[src/rtl/store_narrower.sv]
// Store narrowing FIFO: lane-replicates byte/half/word stores into word-aligned memory writes.
// Optional STORE_ALIGN_CHECK_EN drops misaligned half/word requests and pulses misalign instead.
module store_narrower #(
  parameter int DEPTH = 4
) (
  input  logic                     clk,
  input  logic                     reset,
  input  logic                     in_valid,
  output logic                     in_ready,
  input  logic [31:0]              in_addr,
  input  logic [31:0]              in_data,
  input  logic [1:0]               in_size,
  output logic                     mem_valid,
  input  logic                     mem_ready,
  output logic [31:0]              mem_addr,
  output logic [31:0]              mem_wdata,
  output logic [3:0]               mem_be,
  output logic [$clog2(DEPTH):0]   count,
  output logic                     misalign
);

  localparam int AW = $clog2(DEPTH);
  localparam logic [AW:0] FULL = (AW+1)'(DEPTH);

  generate
    if ((DEPTH < 2) || ((DEPTH & (DEPTH - 1)) != 0)) begin : g_bad_depth
      $error("store_narrower: DEPTH must be a power of two of at least 2");
    end
  endgenerate

  logic [29:0]   addr_mem [DEPTH];
  logic [31:0]   data_mem [DEPTH];
  logic [3:0]    be_mem   [DEPTH];

  logic [AW-1:0] head;
  logic [AW-1:0] tail;

  logic          accept;
  logic          push;
  logic          pop;
  logic [31:0]   nar_wdata;
  logic [3:0]    nar_be;

  assign in_ready  = (count < FULL);
  assign accept    = in_valid && in_ready;
  assign mem_valid = (count != '0);
  assign pop       = mem_valid && mem_ready;

  always_comb begin
    nar_wdata = in_data;
    nar_be    = 4'b1111;
    case (in_size)
      2'b00: begin
        nar_wdata = {4{in_data[7:0]}};
        nar_be    = 4'b0001 << in_addr[1:0];
      end
      2'b01: begin
        nar_wdata = {2{in_data[15:0]}};
        nar_be    = in_addr[1] ? 4'b1100 : 4'b0011;
      end
      default: begin
        nar_wdata = in_data;
        nar_be    = 4'b1111;
      end
    endcase
  end

`ifdef STORE_ALIGN_CHECK_EN
  logic bad_align;

  // Misaligned requests are still handshaken but never reach the FIFO.
  assign bad_align = ((in_size == 2'b01) && in_addr[0]) ||
                     (in_size[1] && (in_addr[1:0] != 2'b00));
  assign push      = accept && !bad_align;

  always_ff @(posedge clk or negedge reset) begin
    if (!reset) begin
      misalign <= 1'b0;
    end else begin
      misalign <= accept && bad_align;
    end
  end
`else
  assign push     = accept;
  assign misalign = 1'b0;
`endif

  // Entry payload needs no reset: outputs are gated by count.
  always_ff @(posedge clk) begin
    if (push) begin
      addr_mem[tail] <= in_addr[31:2];
      data_mem[tail] <= nar_wdata;
      be_mem[tail]   <= nar_be;
    end
  end

  always_ff @(posedge clk or negedge reset) begin
    if (!reset) begin
      head  <= '0;
      tail  <= '0;
      count <= '0;
    end else begin
      if (push) begin
        tail <= tail + 1'b1;
      end
      if (pop) begin
        head <= head + 1'b1;
      end
      case ({push, pop})
        2'b10:   count <= count + 1'b1;
        2'b01:   count <= count - 1'b1;
        default: count <= count;
      endcase
    end
  end

  assign mem_addr  = mem_valid ? {addr_mem[head], 2'b00} : 32'h0;
  assign mem_wdata = mem_valid ? data_mem[head] : 32'h0;
  assign mem_be    = mem_valid ? be_mem[head] : 4'h0;

endmodule

[config.mk]
export PLATFORM = asap7
export DESIGN_NAME = store_narrower
export DESIGN_NICKNAME = d
export VERILOG_FILES = /design/src/rtl/store_narrower.sv
export SDC_FILE = /design/constraint.sdc
export NUM_CORES = 1
export LEC_CHECK = 0
export ABC_AREA = 1
export BUFFER_PORTS_ARGS = -buffer_cell BUFx4_ASAP7_75t_R
export CAP_MARGIN = 20
export CORE_MARGIN = 1.2
export CORE_UTILIZATION = 50
export CORNER = BC
export DETAILED_ROUTE_END_ITERATION = 16
export GPL_TIMING_DRIVEN = 0
export PLACE_DENSITY = 0.71
export SLEW_MARGIN = 0
export SYNTH_ARGS = -nofsm -noshare
export SYNTH_HDL_FRONTEND = slang
export SYNTH_SLANG_ARGS = --single-unit
[constraint.sdc]
# times in ps, capacitances in fF
create_clock -name clk -period 213 [get_ports clk]
set_input_delay 31.95 -clock clk [delete_from_list [all_inputs] [get_ports clk]]
set_output_delay 31.95 -clock clk [all_outputs]
set_load 0.5 [all_outputs]
Word-level counts from Yosys, hierarchy flattened
Memory sizes are Yosys's and may differ from the RTL's.
Cells that the tools add are included.
Operators by class
  reduce and logical (&&, ||, !) cells: 5
  shift-type cells: 1
  equal/unequal tests: 3
  $lt $le $gt $ge: 1
  mux-type cells: 9
  add/sub/neg operators: 4
Operators by type and width (count)
  $mux 32: 2
  $pmux 32 s2: 1
  $mux 4: 2
  $pmux 4 s2: 1
  $pmux 3 s2: 1
  $add 2x1->2 const B: 2
  $eq 2x1->1 const B: 2
  $shl 1x2->4 const A: 1
  $add 3x1->3 const B: 1
  $lt 3x3->1 const B: 1
  $reduce_bool 3->1: 1
  $sub 3x1->3 const B: 1
  $eq 2x2->1 const B: 1
  $logic_and 1x1->1: 2
  $logic_not 2->1: 1
  $mux 1: 2
  $reduce_bool 2->1: 1
Storage, ports and cells
  output and inout port bits: 74
  bits of input ports: 70
  memory bits (writable): 264
  memories: 3
  word-level logic and storage cells: 29
  register bits after elaboration: 7
Memory list
  data_mem: depth 4, bits a word 32, read ports 1, clocked after Yosys merged registers in 0, write ports 1, RTL line 32  | logic [31:0] data_mem [DEPTH];
  addr_mem: depth 4, bits a word 30, read ports 1, clocked after Yosys merged registers in 0, write ports 1, RTL line 31  | logic [29:0] addr_mem [DEPTH];
  be_mem: depth 4, bits a word 4, read ports 1, clocked after Yosys merged registers in 0, write ports 1, RTL line 33  | logic [3:0] be_mem [DEPTH];

Depth between registers and ports, before layout
Gate-level depths: netlist of the first run.
  depth after elaboration: 4
  mapped depth: 9
  depth with buffers taken out: 6

Worst setup path before layout of the first run
OpenSTA, ideal clock, no wires.
  path kind: reg2reg
  start point: register count[2]
  end point: memory addr_mem[1][27]
  setup time: 15.2 ps
  setup slack: 16.4 ps
  cell stages (with the launch flop): 9
  period minus slack after synthesis: 196.6 ps
  buffers on the path: 2
  data arrival time: 181.4 ps
  required time: 197.8 ps
  cells stage by stage: DFFASRHQNx1 BUFx6f NAND2x2 NOR2x2 NAND2x2 INVx3 BUFx2 NOR2x1 AO21x1
On the way
  cells in the longest elaborated chain, start to end: 4
RTL lines
  from (decl): RTL line 18  | output logic [$clog2(DEPTH):0] count,
  from (signal assigned): RTL line 110  | 2'b10: count <= count + 1'b1;
  from (signal assigned): RTL line 111  | 2'b01: count <= count - 1'b1;
  from (signal assigned): RTL line 112  | default: count <= count;
  $lt 3x3->1: RTL line 44  | assign in_ready = (count < FULL);
  $logic_and 1x1->1: RTL line 45  | assign accept = in_valid && in_ready;
  $mux 1: RTL line 90  | if (push) begin
  $mux 1 (implied by the code): RTL line 91  | addr_mem[tail] <= in_addr[31:2];
  to (decl): RTL line 31
Every way passes these cells.

Worst setup path in the final report of the first run
  start point: register head[1]
  end point: output mem_wdata[13]
On the way
  cells in the longest elaborated chain, start to end: 2
RTL lines
  from (decl): RTL line 35  | logic [AW-1:0] head;
  from (signal assigned): RTL line 107  | head <= head + 1'b1;
  $mem_v2 4x32
  $mux 32: RTL line 118  | assign mem_wdata = mem_valid ? data_mem[head] : 32'h0;
  to (decl): RTL line 16  | output logic [31:0] mem_wdata,
Every way passes these cells.

==> results of run 1 <==
[worst max-delay path: stages (launching register included)]
cell and delay (ps):
DFFASRHQNx1 43, BUFx3 18, INVx4 9, BUFx12f 16, BUFx12f 18, AO21x1 15
AO21x1 17, AOI21x1 9, BUFx4 19
[sequential cells by signal, indices dropped and copies added, names as in the netlist]
name and cells:
count 3, data_mem 128, tail 2, head 2
addr_mem 120, be_mem 16
[per-layer routing]
metal | wire [um] | vias up
M7 | 0 | -
M6 | 0 | 0
M5 | 164 | 0
M4 | 582 | 147
M3 | 2620 | 914
M2 | 1870 | 8179
M1 | - | 5494
[path summary, 6_finish.rpt]
check	start	endpoint	slack (ps)	depth (start not counted)
worst min-delay path	mem_ready	count[0]$_DFFE_PN0P_	4	5
worst max register to register	count[2]$_DFFE_PN0P_	data_mem[3][6]$_DFFE_PP_	-56	15
max in group asynchronous	reset	head[0]$_DFFE_PN0P_	189	5
worst min register to register	addr_mem[2][11]$_DFFE_PP_	addr_mem[2][11]$_DFFE_PP_	34	1
min in group asynchronous	reset	count[2]$_DFFE_PN0P_	9	5
worst max-delay path	head[1]$_DFFE_PN0P_	mem_wdata[13]	-63	8
[through the flow]
stage | cell area (um2) | setup TNS, ps
6_report | 255 | -15004
5_1_grt | 255 | -17636
4_1_cts | 232 | -5517
3_5_place_dp | 202 | -3659
3_3_place_gp | 202 | -3549
2_1_floorplan | 184 | 0
[cell usage after synthesis, types with 5 or more instances]
library cell	count
BUFx2	78
BUFx6f	8
OAI21x1	85
DFFHQNx1	264
NOR2x1	173
OA21x2	8
DFFASRHQNx1	7
INVx1	54
BUFx3	27
AO21x1	392
AND3x1	9
XOR2x2	5
AND2x2	25
AOI21x1	152
NAND2x1	94
[logic make-up after synthesis]
kind of cell | Yosys count | synth area share, %
and+or+nand+nor | 312 | 15.2
AOI/OAI and AO/OA | 637 | 34.1
DFF | 271 | 43.3
other | 2 | 0.0476
xor gates and xnor gates | 5 | 0.436
buffers and inverters | 174 | 6.91
[timing repair]
| action | 4_1_cts | 5_1_grt |
|---|---|---|
| gates resized for setup | 279 | 317 |
| setup buffers | 24 | 50 |
| hold buffers | 93 | 1 |
| pin swaps | 25 | 46 |
| endpoints found under the setup margin | 233 | 330 |
| cloned | 25 | 32 |
| endpoints found under the hold margin | 189 | 1 |
[final cells by class]
cell class | count | area, um2
inverter | 57 | 2.87
buffer | 114 | 21.1
tap | 140 | 4.08
clock buffer | 58 | 8.59
timing repair inverter | 3 | 0.408
clock inverter | 1 | 0.0729
multi-input combinational | 954 | 95.7
tie | 10 | 0.437
fill | 1729 | 106
timing repair buffer | 357 | 42.1
sequential | 271 | 79.6
[power breakdown]
part,switching (mW),internal [mW],leakage [nW]
Sequential,0.700,3.72,40.8
Combinational,3.44,4.49,127
Clock,0.721,0.997,7.27
==> impl_metrics.toml, run 1 <==
[run_status]
outcome = "finished, violations left"
violations = "negative setup slack"

[placement]
hpwl_mm = 3.22
gp_congestion = 0.552
place.port_buffers = 139
dp.cells = 1688
dp_worst_setup_slack_ps = -54.5

[critical_path]
startpoint_type = "register"
worstPathArrival_ps = 244
crit_required_ps = 181
end_kind = "output pin"
crit_path_max_fanout = 7
path_class = "register to output pin"

[logic_synthesis]
synth.area.top_cells = "DFFHQNx1, AO21x1, AOI21x1, NOR2x1, OAI21x1"
yosysTopAreaCellShare_pct = 41.9
syn_area_um2 = 184
synth_cells = 1401
synth_warnings = 1
synth-async-reset-ratio_pct = 2.58
yosys_register_bits = 271
synth.distinct_cells = 29
avgSynthCellArea_um2 = 0.131
synth_ff_type = "DFFHQNx1"
post-synth-top-area-cell = "DFFHQNx1"
yosysSeqAreaShare_pct = 43.3

[drt]
drtIter0Drc = 203
drc_errors = 0
via_per_inst = 7.50
wl_mm = 5.24
num_vias = 14700
drt_pass1_iterations = 4
ant_nets = 0
wl_per_cell_um = 2.67

[cts]
htreeDepth = 2
clk_path_buf_depth = 3
cts_buffers = 34
clkLatencyLatePin_ps = 69
clk_pin_slew_ps = 12
cts-root-buf = "BUFx4"
clock-sinks = 271
cts_tree = "built"

[floorplanning]
dieArea_um2 = 465
fp.dieH_um = 21.6
die_width_um = 21.6
io_pins = 144
start_util_pct = 50.9
row_count = 70
core_area_um2 = 361

[final_layout]
layout_common_cells = "AO21x1, DFFHQNx1, AOI21x1"
nets = 1872
drive_gt1_share_pct = 36.1
final_common_cell = "AO21x1"
fin_util_pct = 70.6
n_antenna_cell = 0
instances_no_fill = 1965
syn2layout_area_growth_pct = 38.8

[timing]
hold_ws_ps = 4.26
finClkSkew_ps = 3.25
worst_pin_slew_ps = 64.4
min_period_over_period_pct = 130
drv_slew = 0
hold_viol_final = 0
layout_setup_ws_ps = -63.0
setup_viol = 334
slew_headroom_pct = 79.9
grt_setup_unrepaired = "yes"
fmax_mhz = 3620
min_period_ps = 276

[pwr]
vdd_drop_max_mv = 13.8
power_density_nw_per_um2 = 55200
power.leakage_nw = 175
power_mw = 14.1

[global_route]
overflow = 0
grt_busiest_layer = "M2"
grt_pass1_wl_mm = 7.28
use_m4_pct = 3.18
grt_pass1_vias = 13000
grt_max_degree = 12
m3_usage_pct = 26.2
grt_util_m2_pct = 29.0
track_usage_pct = 12.5

[job]
max_cap_violations = 0

[hold_path]
hold_path_class = "input pin to register"
Note: power is estimated with default switching activity, not from simulation.
==> run 2, diff against run 1 <==
--- a/config.mk
+++ b/config.mk
@@ -5,15 +5,15 @@
 export SDC_FILE = /design/constraint.sdc
 export NUM_CORES = 1
 export LEC_CHECK = 0
-export ABC_AREA = 1
 export BUFFER_PORTS_ARGS = -buffer_cell BUFx4_ASAP7_75t_R
 export CAP_MARGIN = 20
-export CORE_MARGIN = 1.2
+export CORE_MARGIN = 1
 export CORE_UTILIZATION = 50
 export CORNER = BC
 export DETAILED_ROUTE_END_ITERATION = 16
 export GPL_TIMING_DRIVEN = 0
 export PLACE_DENSITY = 0.71
+export RECOVER_POWER = 50
 export SLEW_MARGIN = 0
 export SYNTH_ARGS = -nofsm -noshare
 export SYNTH_HDL_FRONTEND = slang
==> run 2 against run 1 <==
Effect of this change: the flow still finishes with violations (negative setup slack); critical path type unchanged; fmax shrank 2.0%; highest routed layer unchanged; critical endpoint is now mem_wdata[24]; non-clock buffer count shrank 42; sequential power shrank 3%; setup slack lost 5.6 ps; synthesized area grew 1.8%; first-iteration DRC count grew 29%.
==> impl_metrics.toml, run 2 <==
[run_status]
outcome = "finished, violations left"
violations = "negative setup slack"

[floorplanning]
core_area_um2 = 370
row_count = 71
start_util_pct = 50.7
dieArea_um2 = 456
die_width_um = 21.4
io_pins = 144
fp.dieH_um = 21.4

[pwr]
pwr-share-seq_pct = 35.2
p_int_mw = 8.63
power_density_nw_per_um2 = 51600
vdd_drop_max_mv = 11.5
power.leakage_nw = 157
pwr-share-comb_pct = 51.7
netSwitchingPower_mw = 3.52
swShare_pct = 29.0
clockPowerShare_pct = 13.1

[timing]
drv_slew = 0
grt_setup_unrepaired = "yes"
min_period_over_period_pct = 132
setup_viol = 111
min_period_ps = 282
fmax_mhz = 3550
worst_pin_slew_ps = 50.1
hold_viol_final = 0
finClkSkew_ps = 4.43
slew_headroom_pct = 84.3
layout_setup_ws_ps = -68.6

[critical_path]
crit_chain = "BUFx3, BUFx12f, BUFx12f, OA211x2, OA21x2, BUFx4f"
crit_top_cell = "BUFx12f"
slowest_stage = "DFFASRHQNx1"
startpoint_type = "register"
worstReg2RegStart = "count[2]$_DFFE_PN0P_"
crit_required_ps = 181
path_class = "register to output pin"
cp_slowest_stage_delay_ps = 55
end_kind = "output pin"
cp-startpoint = "head[1]$_DFFE_PN0P_"
path_delay_family = "buffers and inverters"
crit_path_max_fanout = 5
cp.buffers_inverters = 4
worstPathArrival_ps = 250

[placement]
place.port_buffers = 138
dp.cells = 1796
dp_worst_setup_slack_ps = -32.0
hpwl_mm = 3.17
gp_congestion = 0.577
placed_area_um2 = 206

[final_layout]
top_register = "data_mem"
final_area_um2 = 236
drive_gt1_share_pct = 50.0
fin_util_pct = 63.8
instances_no_fill = 2022
n_antenna_cell = 0
final_common_cell = "DFFHQNx1"
layout_common_cells = "DFFHQNx1, BUFx2, AO21x1"
syn2layout_area_growth_pct = 25.9
nFillCells = 1969
top_regs = "data_mem (128), addr_mem (120), be_mem (16)"
nets = 1929
largest_reg_flops = 128

[cts]
cts_tree = "built"
htreeDepth = 1
cts_buffers = 31
cts-root-buf = "BUFx4"
clock-sinks = 271
clk_pin_slew_ps = 13
clkLatencyLatePin_ps = 76
clk_path_buf_depth = 3

[global_route]
grt_pass1_wl_mm = 7.05
track_usage_pct = 12.1
overflow = 0
grt_pass1_vias = 13400
grt_max_degree = 16

[logic_synthesis]
synth_warnings = 1
yosysSeqAreaShare_pct = 42.5
synth.area.top_cells = "DFFHQNx1, AO21x1, NAND2x1, OA21x2, OA211x2"
avgSynthCellArea_um2 = 0.124
synth_common_cells = "DFFHQNx1, AO21x1, NAND2x1, OA21x2, INVx1"
synth-async-reset-ratio_pct = 2.58
synth_cells = 1508
yosysMostFrequentCell = "DFFHQNx1"
syn_area_um2 = 187
post-synth-top-area-cell = "DFFHQNx1"
yosysTopAreaCellShare_pct = 41.1
synth_ff_type = "DFFHQNx1"
yosys_register_bits = 271
synth.distinct_cells = 24

[drt]
wl_per_cell_um = 2.36
wl_m2_mm = 1.88
drc_errors = 0
num_vias = 14500
via_per_inst = 7.15
drtIter0Drc = 262
ant_nets = 0
wl_m4_um = 462
wl_mm = 4.77
m3_wirelength_mm = 2.29
drt_pass1_iterations = 4

[job]
max_cap_violations = 0

[hold_path]
min_from = "in_addr[31]"
hold_path_class = "input pin to register"
-- run 2: changes by cell type after synthesis, sizes merged, moves of 5 or more --
cell,before,now
NAND2,97,199
AND2,25,103
OR2,1,37
AO21,392,199
NOR2,174,88
AOI21,152,9
OA21,8,164
XOR2,5,0
OA211,0,142
OAI21,85,0
INV,57,160
-- run 2: path summary, 6_finish.rpt --
kind | to | slack (ps) | depth (start not counted)
worst max-delay path | mem_wdata[24] | -69 | 6
worst min register to register | be_mem[1][2]$_DFFE_PP_ | 46 | 2
min in group asynchronous | count[0]$_DFFE_PN0P_ | 12 | 6
max in group asynchronous | tail[0]$_DFFE_PN0P_ | 184 | 6
worst max register to register | addr_mem[0][20]$_DFFE_PP_ | -8 | 7
worst min-delay path | addr_mem[2][29]$_DFFE_PP_ | 4 | 4
-- run 2: logic make-up (layout without fill, tap and decap cells) --
kind of cell,count (synthesis),count (layout),share of synthesized area [%]
flip-flops,271,271,42.5
AND/OR/NAND/NOR,436,436,20.4
XOR/XNOR,3,3,0.257
buffers and inverters,279,643,8.88
AO/OA/AOI/OAI,517,517,27.9
other,2,10,0.0467
-- run 2: worst reg2reg max path, stage delays in order, from the launching register on --
cell	delay, ps
DFFASRHQNx1	44
BUFx2	22
AND3x1	29
AND2x2	21
BUFx2	31
BUFx2	35
AO21x1	20
BUFx2	13
-- run 2: layer usage --
layer | global-route usage, % | part of all wire [%] | up-vias
M2 | 29.6 | 39 | 7821
M1 | - | - | 5627
M3 | 24.7 | 48 | 877
M6 | 0 | 0 | 0
M4 | 2.05 | 9.7 | 141
M5 | 2.34 | 2.9 | 0
M7 | 0 | 0 | -
-- run 2: final cells by class --
cell class	instances	area, um2	area share [%]
clock buffers	53	7.76	3.29
tie cells	10	0.437	0.186
well taps	142	4.14	1.76
plain buffers	118	14.4	6.10
multi-input cells	956	91.2	38.7
inverters	160	7.06	2.99
repair buffers	311	31.1	13.2
flip-flops and latches	271	79.6	33.8
clock inverters	1	0.0729	0.0309
-- run 2: stage by stage --
step	power [mW]	hold slack, ps	TNS (ps)
3_3_place_gp	9.58	36.9	-953
3_5_place_dp	9.61	36.6	-909
5_1_grt	12.5	1.17	-5620
4_1_cts	11.6	0.0745	-4406
6_report	12.2	4.04	-4494
2_1_floorplan	8.29	15.0	0
-- run 2: power by group through the flow --
stage          logic [mW]  clock network [mW]  registers, mW
4_1_cts              5.77                1.60           4.28
5_1_grt              6.52                1.66           4.32
3_3_place_gp         5.24                   0           4.34
3_5_place_dp         5.27                   0           4.34
2_1_floorplan        3.99                   0           4.30
6_report             6.28                1.59           4.28
-- run 2: what timing repair did --
item	4_1_cts	5_1_grt
setup buffers	9	4
gates resized for setup	143	131
setup endpoints to repair	68	111
hold buffers	137	4
gates cloned	7	12
pin swaps	9	68
hold endpoints to repair	202	7
==> run 3, diff against run 2 <==
--- a/config.mk
+++ b/config.mk
@@ -7,6 +7,7 @@
 export LEC_CHECK = 0
 export BUFFER_PORTS_ARGS = -buffer_cell BUFx4_ASAP7_75t_R
 export CAP_MARGIN = 20
+export CORE_ASPECT_RATIO = 1.2
 export CORE_MARGIN = 1
 export CORE_UTILIZATION = 50
 export CORNER = BC
==> run 3 against run 2 <==
Effect of this change: the run still ends with negative setup slack unresolved; non-clock buffer count shrank 12; clock power decreased by 4%; sequential power is essentially flat; global-route usage about the same; wire length fell by 2.1%; critical path type unchanged; fmax up 0.89%.
==> impl_metrics.toml, run 3 (synthesis gave the netlist of run 2 again) <==
[pwr]
netSwitchingPower_mw = 3.40
power_density_nw_per_um2 = 50400
pwr-share-seq_pct = 36.6
clockPowerShare_pct = 13.0
power.leakage_nw = 153
vdd_drop_max_mv = 11.3
p_int_mw = 8.28
power_mw = 11.7
pwr-share-comb_pct = 50.4
swShare_pct = 29.1

[cts]
cts_buffers = 31
clkLatencyLatePin_ps = 76
clk_pin_slew_ps = 13
cts-root-buf = "BUFx4"
clock-sinks = 271
cts_tree = "built"
clk_path_buf_depth = 3
htreeDepth = 1

[critical_path]
slowest_stage = "DFFASRHQNx1"
worstReg2RegStart = "count[2]$_DFFE_PN0P_"
end_kind = "output pin"
reg2reg_depth = 7
crit_path_max_fanout = 12
path_class = "register to output pin"
crit_required_ps = 181
cp_slowest_stage_delay_ps = 42
startpoint_type = "register"
crit_chain = "BUFx6f, BUFx12f, BUFx6f, NAND2x1, OA211x2, OA21x2, BUFx4"
r2r_slack_ps = -13
r2r_end = "data_mem[0][4]$_DFFE_PP_"
worstPathArrival_ps = 247
crit_top_cell = "BUFx6f"

[drt]
wl_per_cell_um = 2.30
wl_m4_um = 416
drt_pass1_iterations = 4
num_vias = 14200
via_per_inst = 7.02
wl_mm = 4.67
ant_nets = 0
m3_wirelength_mm = 2.42
wl_m2_mm = 1.74
drtIter0Drc = 255
drc_errors = 0

[final_layout]
drive_gt1_share_pct = 49.6
syn2layout_area_growth_pct = 23.7
nets = 1917
seq_area_um2 = 79.6
top_regs = "data_mem (128), addr_mem (120), be_mem (16)"
final_common_cell = "DFFHQNx1"
top_register = "data_mem"
n_antenna_cell = 0
multi_input_area_um2 = 91.0
layout_common_cells = "DFFHQNx1, BUFx2, AO21x1"
fin_util_pct = 62.5
nFillCells = 2000
final_area_um2 = 232
largest_reg_flops = 128

[floorplanning]
row_count = 78
fp.dieH_um = 23.2
dieArea_um2 = 456
io_pins = 144
start_util_pct = 50.5
core_area_um2 = 371
die_width_um = 19.7

[placement]
dp_worst_setup_slack_ps = -33.5
place.port_buffers = 138
gp_congestion = 0.562
hpwl_mm = 3.19
placed_area_um2 = 206

[timing]
fmax_mhz = 3580
min_period_over_period_pct = 131
worst_pin_slew_ps = 50.3
setup_viol = 177
drv_slew = 0
grt_setup_unrepaired = "yes"
slew_headroom_pct = 84.3
hold_viol_final = 0
min_period_ps = 279
hold_ws_ps = 4.78
finClkSkew_ps = 5.56
layout_setup_ws_ps = -66.1

[global_route]
grt_pass1_vias = 13200
grt_util_m2_pct = 26.9
grt_busiest_layer = "M3"
grt_max_degree = 15
m3_usage_pct = 27.2
overflow = 0
track_usage_pct = 12.1
grt_pass1_wl_mm = 7.03
use_m4_pct = 2.27

[hold_path]
min_from = "in_data[15]"
hold_path_class = "input pin to register"
hold_depth = 4
holdPathEnd = "data_mem[2][15]$_DFFE_PP_"

[run_status]
violations = "negative setup slack"
outcome = "finished, violations left"

[job]
max_cap_violations = 0
[run 3: cell count changes in the layout (fill, tap and decap cells not counted), sizes merged]
cell,delta
BUF,-10
[run 3: stage by stage]
stage,std cells,TNS [ps]
finish,2026,-4685
global route,2026,-6043
CTS,2006,-4193
detailed placement,1810,-1018
global placement,1810,-1008
floorplan,1516,0
[run 3: how the worst max path moves through the flow]
stage / start / endpoint / slack [ps] / depth (start not counted)
floorplan: count[2]$_DFFE_PN0P_ / mem_wdata[15] / 22 / 5
finish: head[0]$_DFFE_PN0P_ / mem_wdata[18] / -66 / 7
global route: head[0]$_DFFE_PN0P_ / mem_addr[22] / -76 / 7
CTS: head[0]$_DFFE_PN0P_ / mem_wdata[21] / -65 / 7
global placement: count[2]$_DFFE_PN0P_ / mem_wdata[24] / -33 / 6
detailed placement: count[2]$_DFFE_PN0P_ / mem_wdata[24] / -34 / 6
[run 3: what timing repair did]
item / in CTS / in global routing
pin swaps: 1 / 6
hold endpoints to repair: 215 / 57
gates resized for setup: 153 / 26
setup buffers: 10 / 1
gates cloned: 6 / 4
hold buffers: 125 / 16
setup endpoints to repair: 69 / 92
[run 3: layout make-up]
cell class,count,area share [%]
tie cells,10,0.189
plain buffers,117,6.15
repair buffers,300,11.8
flip-flops and latches,271,34.4
clock buffers,55,3.18
inverters,160,3.07
well taps,156,1.96
clock inverters,1,0.0441
multi-input cells,956,39.3
[run 3: power by group through the flow]
stage	Combinational (mW)	Clock, mW	Sequential [mW]
after CTS	5.83	1.53	4.27
after global routing	6.12	1.59	4.32
after floorplan	3.99	0	4.30
after global placement	5.23	0	4.34
after detailed placement	5.27	0	4.35
final	5.88	1.52	4.27
[run 3: routing by layer]
layer  up-vias  share of wire (%)
M1        5605                  -
M2        7737                 37
M3         781                 52
M4          96                8.9
M5           0                2.0
M6           0                  0
M7           -                  0
[run 3: worst max-delay path: cells and delay by family, from the launching register on]
kind	cells	cell delay [ps]
AOI/OAI and AO/OA	2	44
buffers and inverters	4	70
DFF	1	42
and+or+nand+nor	1	7
